**src/rtl/tick_deframer.sv**
```systemverilog
`timescale 1ns/1ps
// tick_deframer: hunts 6-byte tick frames (SYNC, P3..P0, XOR checksum) and emits Q16.16 prices.
// Optional build macro TICK_PRICE_FILTER_EN drops checked frames whose price is <= 0.
module tick_deframer #(
   parameter logic [7:0] SYNC_BYTE = 8'hA5,
   parameter int         ERR_CNT_W = 16
) (
   input  logic                 clk,
   input  logic                 rst,
   input  logic                 in_valid,
   output logic                 in_ready,
   input  logic [7:0]           in_byte,
   output logic                 out_valid,
   input  logic                 out_ready,
   output logic [31:0]          out_data,
   output logic [ERR_CNT_W-1:0] err_count,
   output logic [15:0]          frame_count
);

   typedef enum logic [1:0] {
      S_HUNT = 2'd0,
      S_PAY  = 2'd1,
      S_CHK  = 2'd2
   } state_t;

   state_t                 r_state;
   state_t                 w_state_nxt;
   logic [1:0]             r_idx;
   logic [31:0]            r_price;
   logic [7:0]             r_xor;
   logic                   r_out_valid;
   logic [31:0]            r_out_data;
   logic [ERR_CNT_W-1:0]   r_err_count;
   logic [15:0]            r_frame_count;
   logic                   w_in_ready;
   logic                   w_accept;
   logic                   w_price_ok;
   logic                   w_load;
   logic                   w_drop;

   // The checksum byte waits until the output register has room for its result.
   assign w_in_ready = (r_state != S_CHK) || !r_out_valid || out_ready;
   assign w_accept   = in_valid && w_in_ready;

`ifdef TICK_PRICE_FILTER_EN
   assign w_price_ok = !r_price[31] && (r_price != 32'd0);
`else
   assign w_price_ok = 1'b1;
`endif

   // Next-state and frame accept/drop decisions.
   always_comb begin
      w_state_nxt = r_state;
      w_load      = 1'b0;
      w_drop      = 1'b0;
      case (r_state)
         S_HUNT: begin
            if (w_accept && (in_byte == SYNC_BYTE)) begin
               w_state_nxt = S_PAY;
            end else begin
               w_state_nxt = S_HUNT;
            end
         end
         S_PAY: begin
            if (w_accept && (r_idx == 2'd3)) begin
               w_state_nxt = S_CHK;
            end else begin
               w_state_nxt = S_PAY;
            end
         end
         S_CHK: begin
            if (w_accept) begin
               w_state_nxt = S_HUNT;
               if ((in_byte == r_xor) && w_price_ok) begin
                  w_load = 1'b1;
               end else begin
                  w_drop = 1'b1;
               end
            end else begin
               w_state_nxt = S_CHK;
            end
         end
         default: begin
            w_state_nxt = S_HUNT;
         end
      endcase
   end

   // State register plus payload shift and running XOR.
   always_ff @(posedge clk) begin
      if (rst) begin
         r_state <= S_HUNT;
         r_idx   <= 2'd0;
         r_price <= 32'd0;
         r_xor   <= 8'd0;
      end else begin
         r_state <= w_state_nxt;
         if (w_accept) begin
            case (r_state)
               S_HUNT: begin
                  r_idx <= 2'd0;
                  r_xor <= 8'd0;
               end
               S_PAY: begin
                  r_price <= {r_price[23:0], in_byte};
                  r_xor   <= r_xor ^ in_byte;
                  r_idx   <= r_idx + 2'd1;
               end
               default: begin
                  r_idx <= r_idx;
               end
            endcase
         end
      end
   end

   // Output register: a reload in the drain cycle wins and keeps valid high.
   always_ff @(posedge clk) begin
      if (rst) begin
         r_out_valid <= 1'b0;
         r_out_data  <= 32'd0;
      end else if (w_load) begin
         r_out_valid <= 1'b1;
         r_out_data  <= r_price;
      end else if (r_out_valid && out_ready) begin
         r_out_valid <= 1'b0;
      end
   end

   // Frame counter wraps, error counter saturates.
   always_ff @(posedge clk) begin
      if (rst) begin
         r_frame_count <= 16'd0;
         r_err_count   <= {ERR_CNT_W{1'b0}};
      end else begin
         if (w_load) begin
            r_frame_count <= r_frame_count + 16'd1;
         end
         if (w_drop && (r_err_count != {ERR_CNT_W{1'b1}})) begin
            r_err_count <= r_err_count + ERR_CNT_W'(1);
         end
      end
   end

   assign in_ready    = w_in_ready;
   assign out_valid   = r_out_valid;
   assign out_data    = r_out_data;
   assign err_count   = r_err_count;
   assign frame_count = r_frame_count;

endmodule

```
**config.mk**
```make
export PLATFORM = ihp-sg13g2
export DESIGN_NAME = tick_deframer
export DESIGN_NICKNAME = d
export VERILOG_FILES = /design/src/rtl/tick_deframer.sv
export SDC_FILE = /design/constraint.sdc
export NUM_CORES = 1
export LEC_CHECK = 0
export BUFFER_PORTS_ARGS = -buffer_cell sg13g2_buf_2
export CAP_MARGIN = 20
export CORE_ASPECT_RATIO = 0.75
export CORE_MARGIN = 17
export CORE_UTILIZATION = 55
export DETAILED_ROUTE_END_ITERATION = 6
export PLACE_DENSITY = 0.77
export SYNTH_ARGS = -nofsm -noshare
export SYNTH_HDL_FRONTEND = slang
export SYNTH_SLANG_ARGS = --single-unit
```
**constraint.sdc**
```tcl
create_clock -name clk -period 1.4 [get_ports clk]
set_input_delay 0.14 -clock clk [delete_from_list [all_inputs] [get_ports clk]]
set_output_delay 0.14 -clock clk [all_outputs]
set_load 0.01 [all_outputs]
```
# == Word-level counts from Yosys, hierarchy flattened ==
# Cells that the tools add are included.
# totals
mem_bits_rw,0
mem_count,0
latch_bits,0
elab_cells,46
out_inout_bits,66
romBits,0
regBits,109
inputBits,12
# op_classes
div_mod_pow,0
addsub,3
n_bitwise,1
order_cmp,0
n_reduce_logical,13
mux,14
n_mul,0
eq_ne,7
n_shift,0
# op_table
operator,count
"adder 16 x 1 -> 16 bit, second input constant",2
"inequality test 16 bit, second input constant",1
one-hot mux 8 bit (2 select lines),1
2-to-1 mux 1 bit,9
== test 8 bit,1
"== test 8 bit, second input constant",1
bitwise XOR 8 bit,1
one-hot mux 2 bit (3 select lines),1
logical AND 1 bit,5
"== test 2 bit, second input constant",2
2-to-1 mux 2 bit,2
one-hot mux 2 bit (2 select lines),1
AND reduction 2 bit,2
nonzero test 2 bit,2
"adder 2 x 1 -> 2 bit, second input constant",1
"== test 2 x 1 -> 1 bit, second input constant",1
zero test 2 bit,1
logical OR 1 bit,2
"inequality test 2 bit, second input constant",1
zero test 1 bit,1

# == Depth between registers and ports, before layout ==
# Gate-level depths: netlist of the first run.
# logic_depth
word_depth,7
mapped_depth,9

# == Worst setup path before layout of the first run ==
# OpenSTA, ideal clock, no wires.
# synth_path
path_kind,flip-flop to flip-flop
from,"register r_err_count[0], in the netlist err_count[0]"
to,"register r_err_count[10], in the netlist err_count[10]"
setup_time_ps,127
synth_period_minus_slack_ps,1285
path_slack_ps,115
arrival_ps,1158
path_stages_with_launch,8
cell_sequence,dfrbpq_1 nand4_1 nor4_2 a221oi_1 buf_4 buf_16 a21o_1 a21oi_2
# synth_between
elab_chain_cells,2
word_cells_on_any_way,3
classes_between,1 x add/sub; 1 x eq/ne; 1 x reduce/logical
# synth_rtl
item,line_no,text
from (decl),33,logic [ERR_CNT_W-1:0] r_err_count;
from (signal assigned),134,r_err_count <= {ERR_CNT_W{1'b0}};
from (signal assigned),140,r_err_count <= r_err_count + ERR_CNT_W'(1);
branches (longest 2 deep; another with adder 16 x 1 -> 16 bit),-,
# Parallel ways; which one is timed is not known.
# A chain may end at the register's enable or synchronous reset.

# == Worst setup path after layout of the first run ==
# layout_path
from,register r_xor[0]
to,"register r_out_data[9], in the netlist out_data[9]"
# layout_between
elab_chain_cells,4
# layout_rtl
item,line_no,text
from (decl),30,logic [7:0] r_xor;
from (signal assigned),106,r_xor <= r_xor ^ in_byte;
== test 8 bit,74,if ((in_byte == r_xor) && w_price_ok) begin
2-to-1 mux 1 bit,74,
2-to-1 mux 1 bit,72,if (w_accept) begin
2-to-1 mux 1 bit,56,case (r_state)
to (signal assigned),124,r_out_data <= r_price;
to (decl),32,logic [31:0] r_out_data;
# No other way between the ends.

==> results of run 1 <==
-- flip-flops by register name, indices dropped and copies added, names as in the netlist --
| signal | count |
|---|---|
| out_data | 32 |
| r_price | 32 |
| err_count | 16 |
| frame_count | 16 |
| r_xor | 8 |
| r_idx | 2 |
| r_state | 2 |
| out_valid | 1 |
-- synthesized netlist by cell type, types with 4 or more instances --
cell type	count	area share, %
nand2_1	137	10
dfrbpq_1	109	56
a21oi_1	77	7.3
buf_1	30	2.3
nor2_1	27	2.1
nand3_1	21	2.0
nor2b_1	21	2.0
inv_1	19	1.1
a21o_1	14	1.9
mux2_1	13	2.5
nand4_1	12	1.4
o21ai_1	12	1.1
xnor2_1	11	1.7
and2_1	10	0.95
a22oi_1	9	1.0
a21oi_2	6	0.91
nor4_1	5	0.57
or3_1	4	0.53
-- power by group --
group	switching [mW]	internal, mW	total, mW
clock	0.869	1.72	2.59
combinational	0.0996	0.0356	0.135
sequential	0.000231	4.21	4.21
-- area by class of cell --
class | instances | area (µm²)
sequential | 109 | 5340
clock buffer | 17 | 749
fill | 768 | 4550
tie | 109 | 791
multi-input combinational | 399 | 3740
clock inverter | 3 | 16.3
timing repair buffer | 147 | 1330
inverter | 19 | 103
-- worst paths after layout --
check | depth (start not counted) | end | from | slack (ps)
worst max register to register | 8 | out_data[9]$_SDFFE_PP0P_ | r_xor[0]$_SDFFE_PP0P_ | 110
worst min-delay path | 3 | r_price[7]$_SDFFE_PP0P_ | in_byte[7] | 50
worst min register to register | 1 | r_state[0]$_SDFF_PP0_ | r_state[1]$_SDFF_PP0_ | 290
worst max-delay path | 8 | out_data[9]$_SDFFE_PP0P_ | r_xor[0]$_SDFFE_PP0P_ | 110
-- layer usage --
layer | GRT usage (%) | wire (µm) | up-vias
Metal1 | - | - | 2358
Metal2 | 23.0 | 9910 | 1907
Metal3 | 13.3 | 7460 | 43
Metal4 | 0 | 247 | 0
Metal5 | 0 | 0 | -
-- cells by family (layout without fill, tap and decap cells) --
kind of cell | count (synthesis) | in the layout | share of synthesized area (%)
other cells | 1 | 109 | 0.0759
buf+inv | 57 | 186 | 4.97
xor+xnor | 11 | 11 | 1.67
simple gates | 256 | 256 | 22.5
mux | 13 | 13 | 2.47
flops | 109 | 109 | 55.9
compound gates | 119 | 119 | 12.4
-- worst max-delay path: stages (launching register included) --
cell and delay (ps):
dfrbpq_1 210, xnor2_1 120, and4_2 230, nand3b_1 110
buf_4 110, buf_1 110, buf_1 150, nand2_1 60
a21oi_1 70
-- timing repair --
action                                  in CTS  in global routing
setup buffers                                0                  2
hold endpoints to repair                     0                  0
resized for setup                            0                  2
endpoints found under the setup margin       0                 30
hold buffers                                 0                  0
==> summary.txt, run 1 <==
largest net degree at the start of global routing = 17
max_cap viols = 0
Setup crit start kind = flip-flop
clock skew = 6.07 ps
Syn Inst Count = 566
Slew Limit Headroom = 89.4%
distinct cell type count after synthesis = 36
outcome = finished, violations left
initial antenna violation count = 0
RSZ-0062 raised after global routing = true
Critical Path AT = 1470 ps
Skew-Pair Late Insertion Delay = 300 ps
CORE AREA = 16600 µm²
total CTS buffers = 17
commonest non-fill, non-tap cells in the layout = nand2_1 (137), dfrbpq_1 (109), tiehi (109), buf_2 (84), a21oi_1 (77)
Yosys reg bits = 109
DR iter-0 viols = 198
first-pass GRT wire length = 28200 µm
max-fanout violation count = 1
Post-DRT Antenna Nets = 0
Pins Over Slew Limit = 0
clock tree buffer depth = 2
Final period util = 92.2%
gpl congestion = 0.499
initial core utilization = 57.5%
CTS clk-pin slew, worst paths = 30 ps
final hold vios = 0
TritonCTS clock tree = done
number of remaining DRC errors = 0
placed cell area = 11300 µm²
drt wl/cell = 21.9 µm
synthesized area per cell = 16.9 µm²
final non-filler cell total = 803
Ys Warns = 1
worst slack, placed = 15.0 ps
synthesized area = 9560 µm²
Root Driver = buf_8
worst hold margin = 51.6 ps
actual slew at the worst max-slew pin = 266 ps
main flop type after synthesis = dfrbpq_1
share of cells above drive strength 1 = 15.3%
routed vias = 4308
die area = 27600 µm²
Final Setup Violations = 0
pwr dens = 574 nW/µm²
IO Port Bufs = 77
# IOs = 78
Lkg Pwr = 351 nW
commonest non-fill, non-tap cell in the layout = nand2_1
final WL = 17600 µm
Worst Hold Class = primary input to flip-flop
Pwr Total = 6.94 mW
crit path max fanout = 7
Syn-to-layout area delta = 26.4%
H-tree depth = 4
ANT cells = 0
placed instance count = 781
die span in x = 186 µm
Final min period = 1290 ps
FP Rows = 29
global route overflow = 0
final setup TNS = 0 ps
TAP cells = 0
clk sinks = 109
post-synthesis sequential area ratio = 55.9%
final instance area = 12100 µm²
Final Worst Setup Slack = 110 ps
Final HPWL DP = 13700 µm
worst vdd ir = 12.6 mV
Total GRT Usage = 8.81%
violations in the final reports = fanout limit
Max Fclk = 775 MHz
DRT Pass-1 Iters = 4
die height = 148 µm
via count of the first global-routing pass = 4461
crit end category = flip-flop
Critical Path RT = 1580 ps
vias per inst = 5.36
crit path kind = flip-flop to flip-flop
fin nets = 814
Final Util = 72.6%
Power figures use the tool's default switching activity.
==> run 2: changes to the inputs <==
Settings changed: CORE_MARGIN 17 to 20.
Clock period 1.4 ns to 1.2 ns, I/O delays scaled along.
==> run 2 against run 1 <==
  * The run ends with fanout limit, setup timing unresolved
  * Clock power grew 22%
  * Critical path depth is the same
  * Setup slack lost 260 ps
  * Via count grew 9.2%
  * Global-route usage shrank 0.18 points
  * Fmax shrank 4.2%
  * Sequential power grew 17%
  * Wire length grew 12%
  * Sequential share of layout area shrank 3.7 points
  * Core utilization grew 6.8 points
  * Worst hold slack gained 51 ps
  * Clock skew grew 0.92 ps
==> summary.txt, run 2 (synthesis results as in run 1) <==
Skew-Pair Late Insertion Delay = 300 ps (about the same)
Internal = 7.08 mW (+19%)
routed vias = 4706 (+9.2%)
crit path kind = flip-flop to flip-flop
TritonCTS clock tree = done
via count of the first global-routing pass = 4661 (+4.5%)
commonest non-fill, non-tap cells in the layout = tiehi (109), nand2_1 (106), dfrbpq_1 (103), buf_2 (93), buf_1 (89)
Critical Path RT = 1370 ps (-210 ps)
Total GRT Usage = 8.63% (-0.18 points)
Final period util = 112% (+20 points)
total CTS buffers = 17 (unchanged)
multi-input logic area = 4080 µm² (+9.0%)
crit path max fanout = 8 (+1)
TAP cells = 0 (unchanged)
gpl congestion = 0.497 (-0.44%)
outcome = finished, violations left
final WL = 19800 µm (+12%)
crit end category = flip-flop
delay of the slowest cell on the worst path = 200 ps (-30 ps)
clock tree buffer depth = 2 (unchanged)
max-fanout violation count = 1 (unchanged)
Final HPWL DP = 14500 µm (+6.2%)
critical path's slowest cell = buf_2
CP cell instances = nor2b_2 > nand3_1 > buf_8 > a221oi_1 > buf_2 > buf_1 > nand3_1 > a21oi_2
Final Setup Violations = 61 (+61)
CP Launch Point = r_state[1]$_SDFF_PP0_
Comb pwr share = 2.1% (about the same)
Seq pwr share = 59.5% (-1.3 points)
violations in the final reports = fanout limit, setup timing
IO Port Bufs = 77 (unchanged)
actual slew at the worst max-slew pin = 285 ps (+18.8 ps)
final hold vios = 0 (unchanged)
Syn-to-layout area delta = 38.2%
most frequent CP cell = nand3_1
commonest non-fill, non-tap cell in the layout = tiehi
Lkg Pwr = 316 nW (-10%)
Final min period = 1350 ps (+56.0 ps)
Metal4 wire length = 848 µm (+240%)
Final Util = 79.4% (+6.8 points)
share of cells above drive strength 1 = 25.9% (+11 points)
CTS clk-pin slew, worst paths = 30 ps (about the same)
Post-DRT Antenna Nets = 0 (unchanged)
delay-heaviest family, CP = buffers and inverters
RSZ-0062 raised after global routing = true
fillers = 637 (-17%)
Sw Share = 14.3% (+0.38 points)
reg-to-reg setup timing slack = -150 ps (-260 ps)
initial core utilization = 57.5% (unchanged)
largest net degree at the start of global routing = 17 (unchanged)
Clock Power Share = 38.4% (+1.1 points)
worst vdd ir = 10.5 mV (-17%)
reg2reg start = r_state[1]$_SDFF_PP0_
wire length on Metal3 = 7840 µm (+5.2%)
CP endpoint = err_count[7]$_SDFFE_PP0P_
pwr dens = 626 nW/µm² (+9.0%)
R2R depth = 8 (unchanged)
total area of sequential cells = 5350 µm² (+0.20%)
WL Metal2 = 11100 µm (+12%)
DR iter-0 viols = 253 (+28%)
Slew Limit Headroom = 88.6% (-0.75 points)
vias per inst = 5.46 (+1.8%)
H-tree depth = 4 (unchanged)
Worst path depth = 8 (unchanged)
Pins Over Slew Limit = 0 (unchanged)
RR Endpoint = err_count[7]$_SDFFE_PP0P_
# IOs = 78 (unchanged)
global route overflow = 0 (unchanged)
Max Fclk = 743 MHz (-4.2%)
worst slack, placed = -146 ps (-161 ps)
number of remaining DRC errors = 0 (unchanged)
worst hold margin = 103 ps (+51.3 ps)
Setup crit start kind = flip-flop
initial antenna violation count = 0 (unchanged)
CORE AREA = 16600 µm² (unchanged)
Worst Path Buf+Inv = 3 (unchanged)
clock skew = 6.99 ps (+0.925 ps)
CTS Hold Bufs = 0 (unchanged)
Final Worst Setup Slack = -146 ps (-256 ps)
die span in x = 192 µm (+3.2%)
clk sinks = 109 (unchanged)
Critical Path AT = 1520 ps (+50 ps)
DRT Pass-1 Iters = 5 (+1)
Net Sw Power = 1.19 mW (+22%)
first-pass GRT wire length = 29700 µm (+5.1%)
Worst Hold Class = primary input to flip-flop
fin nets = 861 (+5.8%)
drt wl/cell = 23.0 µm (+4.7%)
max_cap viols = 0 (unchanged)
Root Driver = buf_8
Pwr Total = 8.27 mW (+19%)
final non-filler cell total = 862 (+7.3%)
FP Rows = 29 (unchanged)
ANT cells = 0 (unchanged)
die height = 154 µm (+4.0%)
die area = 29600 µm² (+7.4%)
placed instance count = 818 (+4.7%)
==> run 2: cell types whose count changed in the layout (fill, tap and decap cells not counted), moves of 9 or more <==
cell,previous run,this run
nand2_2,0,31
nand2_1,137,106
buf_2,84,93
buf_1,54,89
a21oi_2,6,41
a21oi_1,77,42
==> run 2: layer usage <==
metal	share of wire [%]	GRT usage [%]	vias to the layer above
Metal5	0.18	0	-
Metal4	4.3	0.106	4
Metal3	40	12.5	159
Metal2	56	23.1	2073
Metal1	-	-	2470
==> run 2: stage by stage <==
step,TNS [ps],area (µm²)
after floorplan,-162,10400
after global placement,-1780,11600
after detailed placement,-4320,11600
after CTS,-2450,12600
after global routing,-8550,13200
final,-3800,13200
==> run 2: final cells by class <==
class | count | share of cell area (%)
clock buffer | 29 | 6.33
clock inverter | 3 | 0.124
inverter | 19 | 0.783
multi-input combinational | 399 | 30.9
sequential | 109 | 40.5
tie | 109 | 5.99
timing repair buffer | 194 | 15.3
==> run 2: worst min-delay path by stage <==
stage	start	to	depth (start not counted)
final	in_byte[1]	r_price[1]$_SDFFE_PP0P_	4
after global placement	r_price[26]$_SDFFE_PP0P_	out_data[26]$_SDFFE_PP0P_	2
after CTS	in_byte[1]	r_price[1]$_SDFFE_PP0P_	4
after global routing	in_byte[1]	r_price[1]$_SDFFE_PP0P_	4
after floorplan	in_byte[0]	r_price[0]$_SDFFE_PP0P_	2
after detailed placement	r_price[25]$_SDFFE_PP0P_	r_price[25]$_SDFFE_PP0P_	2
==> run 2: tightest hold or removal path, delay by kind of cell <==
kind | cells | cell delay [ps]
compound gates | 1 | 50
buf+inv | 2 | 160
simple gates | 1 | 40
==> run 2: timing repair <==
item	in CTS	in global routing
pin swaps	31	38
resized for setup	13	86
endpoints found under the setup margin	62	64
setup buffers	5	10
cloned	0	0
hold endpoints to repair	0	0
==> run 2: power by group through the flow <==
stage	combinational [mW]	clock, mW	sequential, mW
after detailed placement	0.156	0	4.96
after global routing	0.194	3.36	4.91
after CTS	0.157	3.21	4.92
final	0.174	3.17	4.92
after global placement	0.150	0	4.96
after floorplan	0.0987	0	4.96
==> run 3: changes to the inputs <==
Settings changed: BUFFER_PORTS_ARGS -buffer_cell sg13g2_buf_2 to -buffer_cell sg13g2_buf_4, MAX_ROUTING_LAYER from default to Metal4.
==> run 3 against run 2 <==
  * The flow still finishes with violations (fanout limit, setup timing)
  * Fmax up 1.4%
  * Clock skew grew 2.6 ps
  * Register-to-register slack improved by 20 ps
  * Sequential share of layout area shrank 1.8 points
  * Critical path depth did not move
  * Largest cell class unchanged
  * Largest power group unchanged
  * Highest routed layer is now Metal4
==> summary.txt, run 3 (synthesis results as in run 1) <==
outcome = finished, violations left
violations in the final reports = fanout limit, setup timing
Final HPWL DP = 14600 µm (+0.75%)
max-fanout violation count = 1 (unchanged)
H-tree depth = 4 (unchanged)
final WL = 19500 µm (-1.3%)
first-pass GRT wire length = 30700 µm (+3.5%)
Syn-to-layout area delta = 44.6%
routed vias = 4666 (-0.85%)
Seq pwr share = 59.4% (about the same)
number of remaining DRC errors = 0 (unchanged)
FP Rows = 29 (unchanged)
Slew Limit Headroom = 89.7% (+1.1 points)
# IOs = 78 (unchanged)
vias per inst = 5.32 (-2.5%)
clock skew = 9.62 ps (+2.63 ps)
fin nets = 876 (+1.7%)
largest net degree at the start of global routing = 17 (unchanged)
Total GRT Usage = 12.3% (+3.6 points)
Critical Path AT = 1510 ps (about the same)
max_cap viols = 0 (unchanged)
Internal = 7.09 mW (+0.14%)
Pins Over Slew Limit = 0 (unchanged)
Final Util = 83.1% (+3.7 points)
global route overflow = 0 (unchanged)
crit path kind = flip-flop to flip-flop
Net Sw Power = 1.19 mW (+0.65%)
reg-to-reg setup timing slack = -130 ps (+20 ps)
via count of the first global-routing pass = 4847 (+4.0%)
pwr dens = 599 nW/µm² (-4.2%)
Pwr Total = 8.28 mW (+0.21%)
share of cells above drive strength 1 = 26.0% (+0.13 points)
worst slack, placed = -121 ps (+24.6 ps)
commonest non-fill, non-tap cell in the layout = tiehi
Post-DRT Antenna Nets = 0 (unchanged)
drt wl/cell = 22.3 µm (-3.0%)
Root Driver = buf_8
RSZ-0062 raised after global routing = true
WL Metal2 = 11100 µm (+0.82%)
ANT cells = 0 (unchanged)
die area = 29600 µm² (unchanged)
clock tree buffer depth = 2 (unchanged)
gpl congestion = 0.613 (+23%)
Sw Share = 14.4% (+0.062 points)
Final period util = 111% (-1.6 points)
final setup TNS = -3240 ps (+553 ps)
initial core utilization = 57.5% (unchanged)
DR iter-0 viols = 191 (-25%)
TAP cells = 0 (unchanged)
CORE AREA = 16600 µm² (unchanged)
Setup crit start kind = flip-flop
Max Fclk = 753 MHz (+1.4%)
commonest non-fill, non-tap cells in the layout = tiehi (109), nand2_1 (105), buf_1 (102), dfrbpq_1 (102), buf_4 (86)
die height = 154 µm (unchanged)
Critical Path RT = 1380 ps (about the same)
DRT Pass-1 Iters = 4 (-1)
Comb pwr share = 2.2% (about the same)
IO Port Bufs = 77 (unchanged)
Lkg Pwr = 286 nW (-9.5%)
actual slew at the worst max-slew pin = 257 ps (-28.2 ps)
Skew-Pair Late Insertion Delay = 300 ps (about the same)
crit end category = flip-flop
Clock Power Share = 38.4% (about the same)
die span in x = 192 µm (unchanged)
Worst Hold Class = primary input to flip-flop
clk sinks = 109 (unchanged)
crit path max fanout = 4 (-4)
Metal4 wire length = 448 µm (-47%)
TritonCTS clock tree = done
total CTS buffers = 17 (unchanged)
worst vdd ir = 34.8 mV (+230%)
worst hold margin = 100 ps (-2.55 ps)
Final Worst Setup Slack = -128 ps (+18.7 ps)
final hold vios = 0 (unchanged)
initial antenna violation count = 0 (unchanged)
CTS clk-pin slew, worst paths = 30 ps (about the same)
wire length on Metal3 = 7940 µm (+1.2%)
Final Setup Violations = 62 (+1.6%)
Final min period = 1330 ps (-18.7 ps)
## run 3: worst paths after layout
check,to,cells past startpoint,startpoint
max,frame_count[7]$_SDFFE_PP0P_,8,r_xor[2]$_SDFFE_PP0P_
min reg2reg,out_data[30]$_SDFFE_PP0P_,2,r_price[30]$_SDFFE_PP0P_
max reg2reg,frame_count[7]$_SDFFE_PP0P_,8,r_xor[2]$_SDFFE_PP0P_
min,r_price[1]$_SDFFE_PP0P_,4,in_byte[1]
## run 3: power groups by stage
stage | registers [mW] | clock network (mW) | logic [mW]
floorplan | 4.96 | 0 | 0.0987
global placement | 4.96 | 0 | 0.158
detailed placement | 4.96 | 0 | 0.163
CTS | 4.92 | 3.21 | 0.171
global route | 4.91 | 3.34 | 0.207
finish | 4.92 | 3.18 | 0.185
## run 3: worst max-delay path: stages, from the launching register on
cell      delay (ps)
dfrbpq_2         190
xnor2_1          130
buf_1            110
and4_2           200
nand3b_1         110
buf_4            110
buf_2             80
nor4_2           100
mux2_1           190
## run 3: final cells by class
type | count | area (µm²)
clock buffer | 29 | 836
tie | 109 | 791
multi-input combinational | 399 | 4090
sequential | 109 | 5350
clock inverter | 3 | 16.3
inverter | 19 | 103
timing repair buffer | 209 | 2630
fill | 626 | 2810
## run 3: repair_timing
| action | CTS | global route |
|---|---|---|
| endpoints found under the hold margin | 1 | 0 |
| hold buffers | 1 | 0 |
| endpoints found under the setup margin | 59 | 66 |
| setup buffers | 11 | 9 |
| gates cloned | 0 | 0 |
| pin swaps | 45 | 39 |
| gates resized for setup | 78 | 43 |
## run 3: per-layer routing
| metal | GRT usage [%] | share of wire [%] |
|---|---|---|
| Metal5 | - | 0 |
| Metal3 | 13.3 | 41 |
| Metal4 | 0.378 | 2.3 |
| Metal2 | 22.8 | 57 |
## run 3: through the flow
step / instance area (µm²) / std cells
global route: 13800 / 877
detailed placement: 12100 / 827
floorplan: 10400 / 674
CTS: 13500 / 870
finish: 13800 / 877
global placement: 12100 / 827
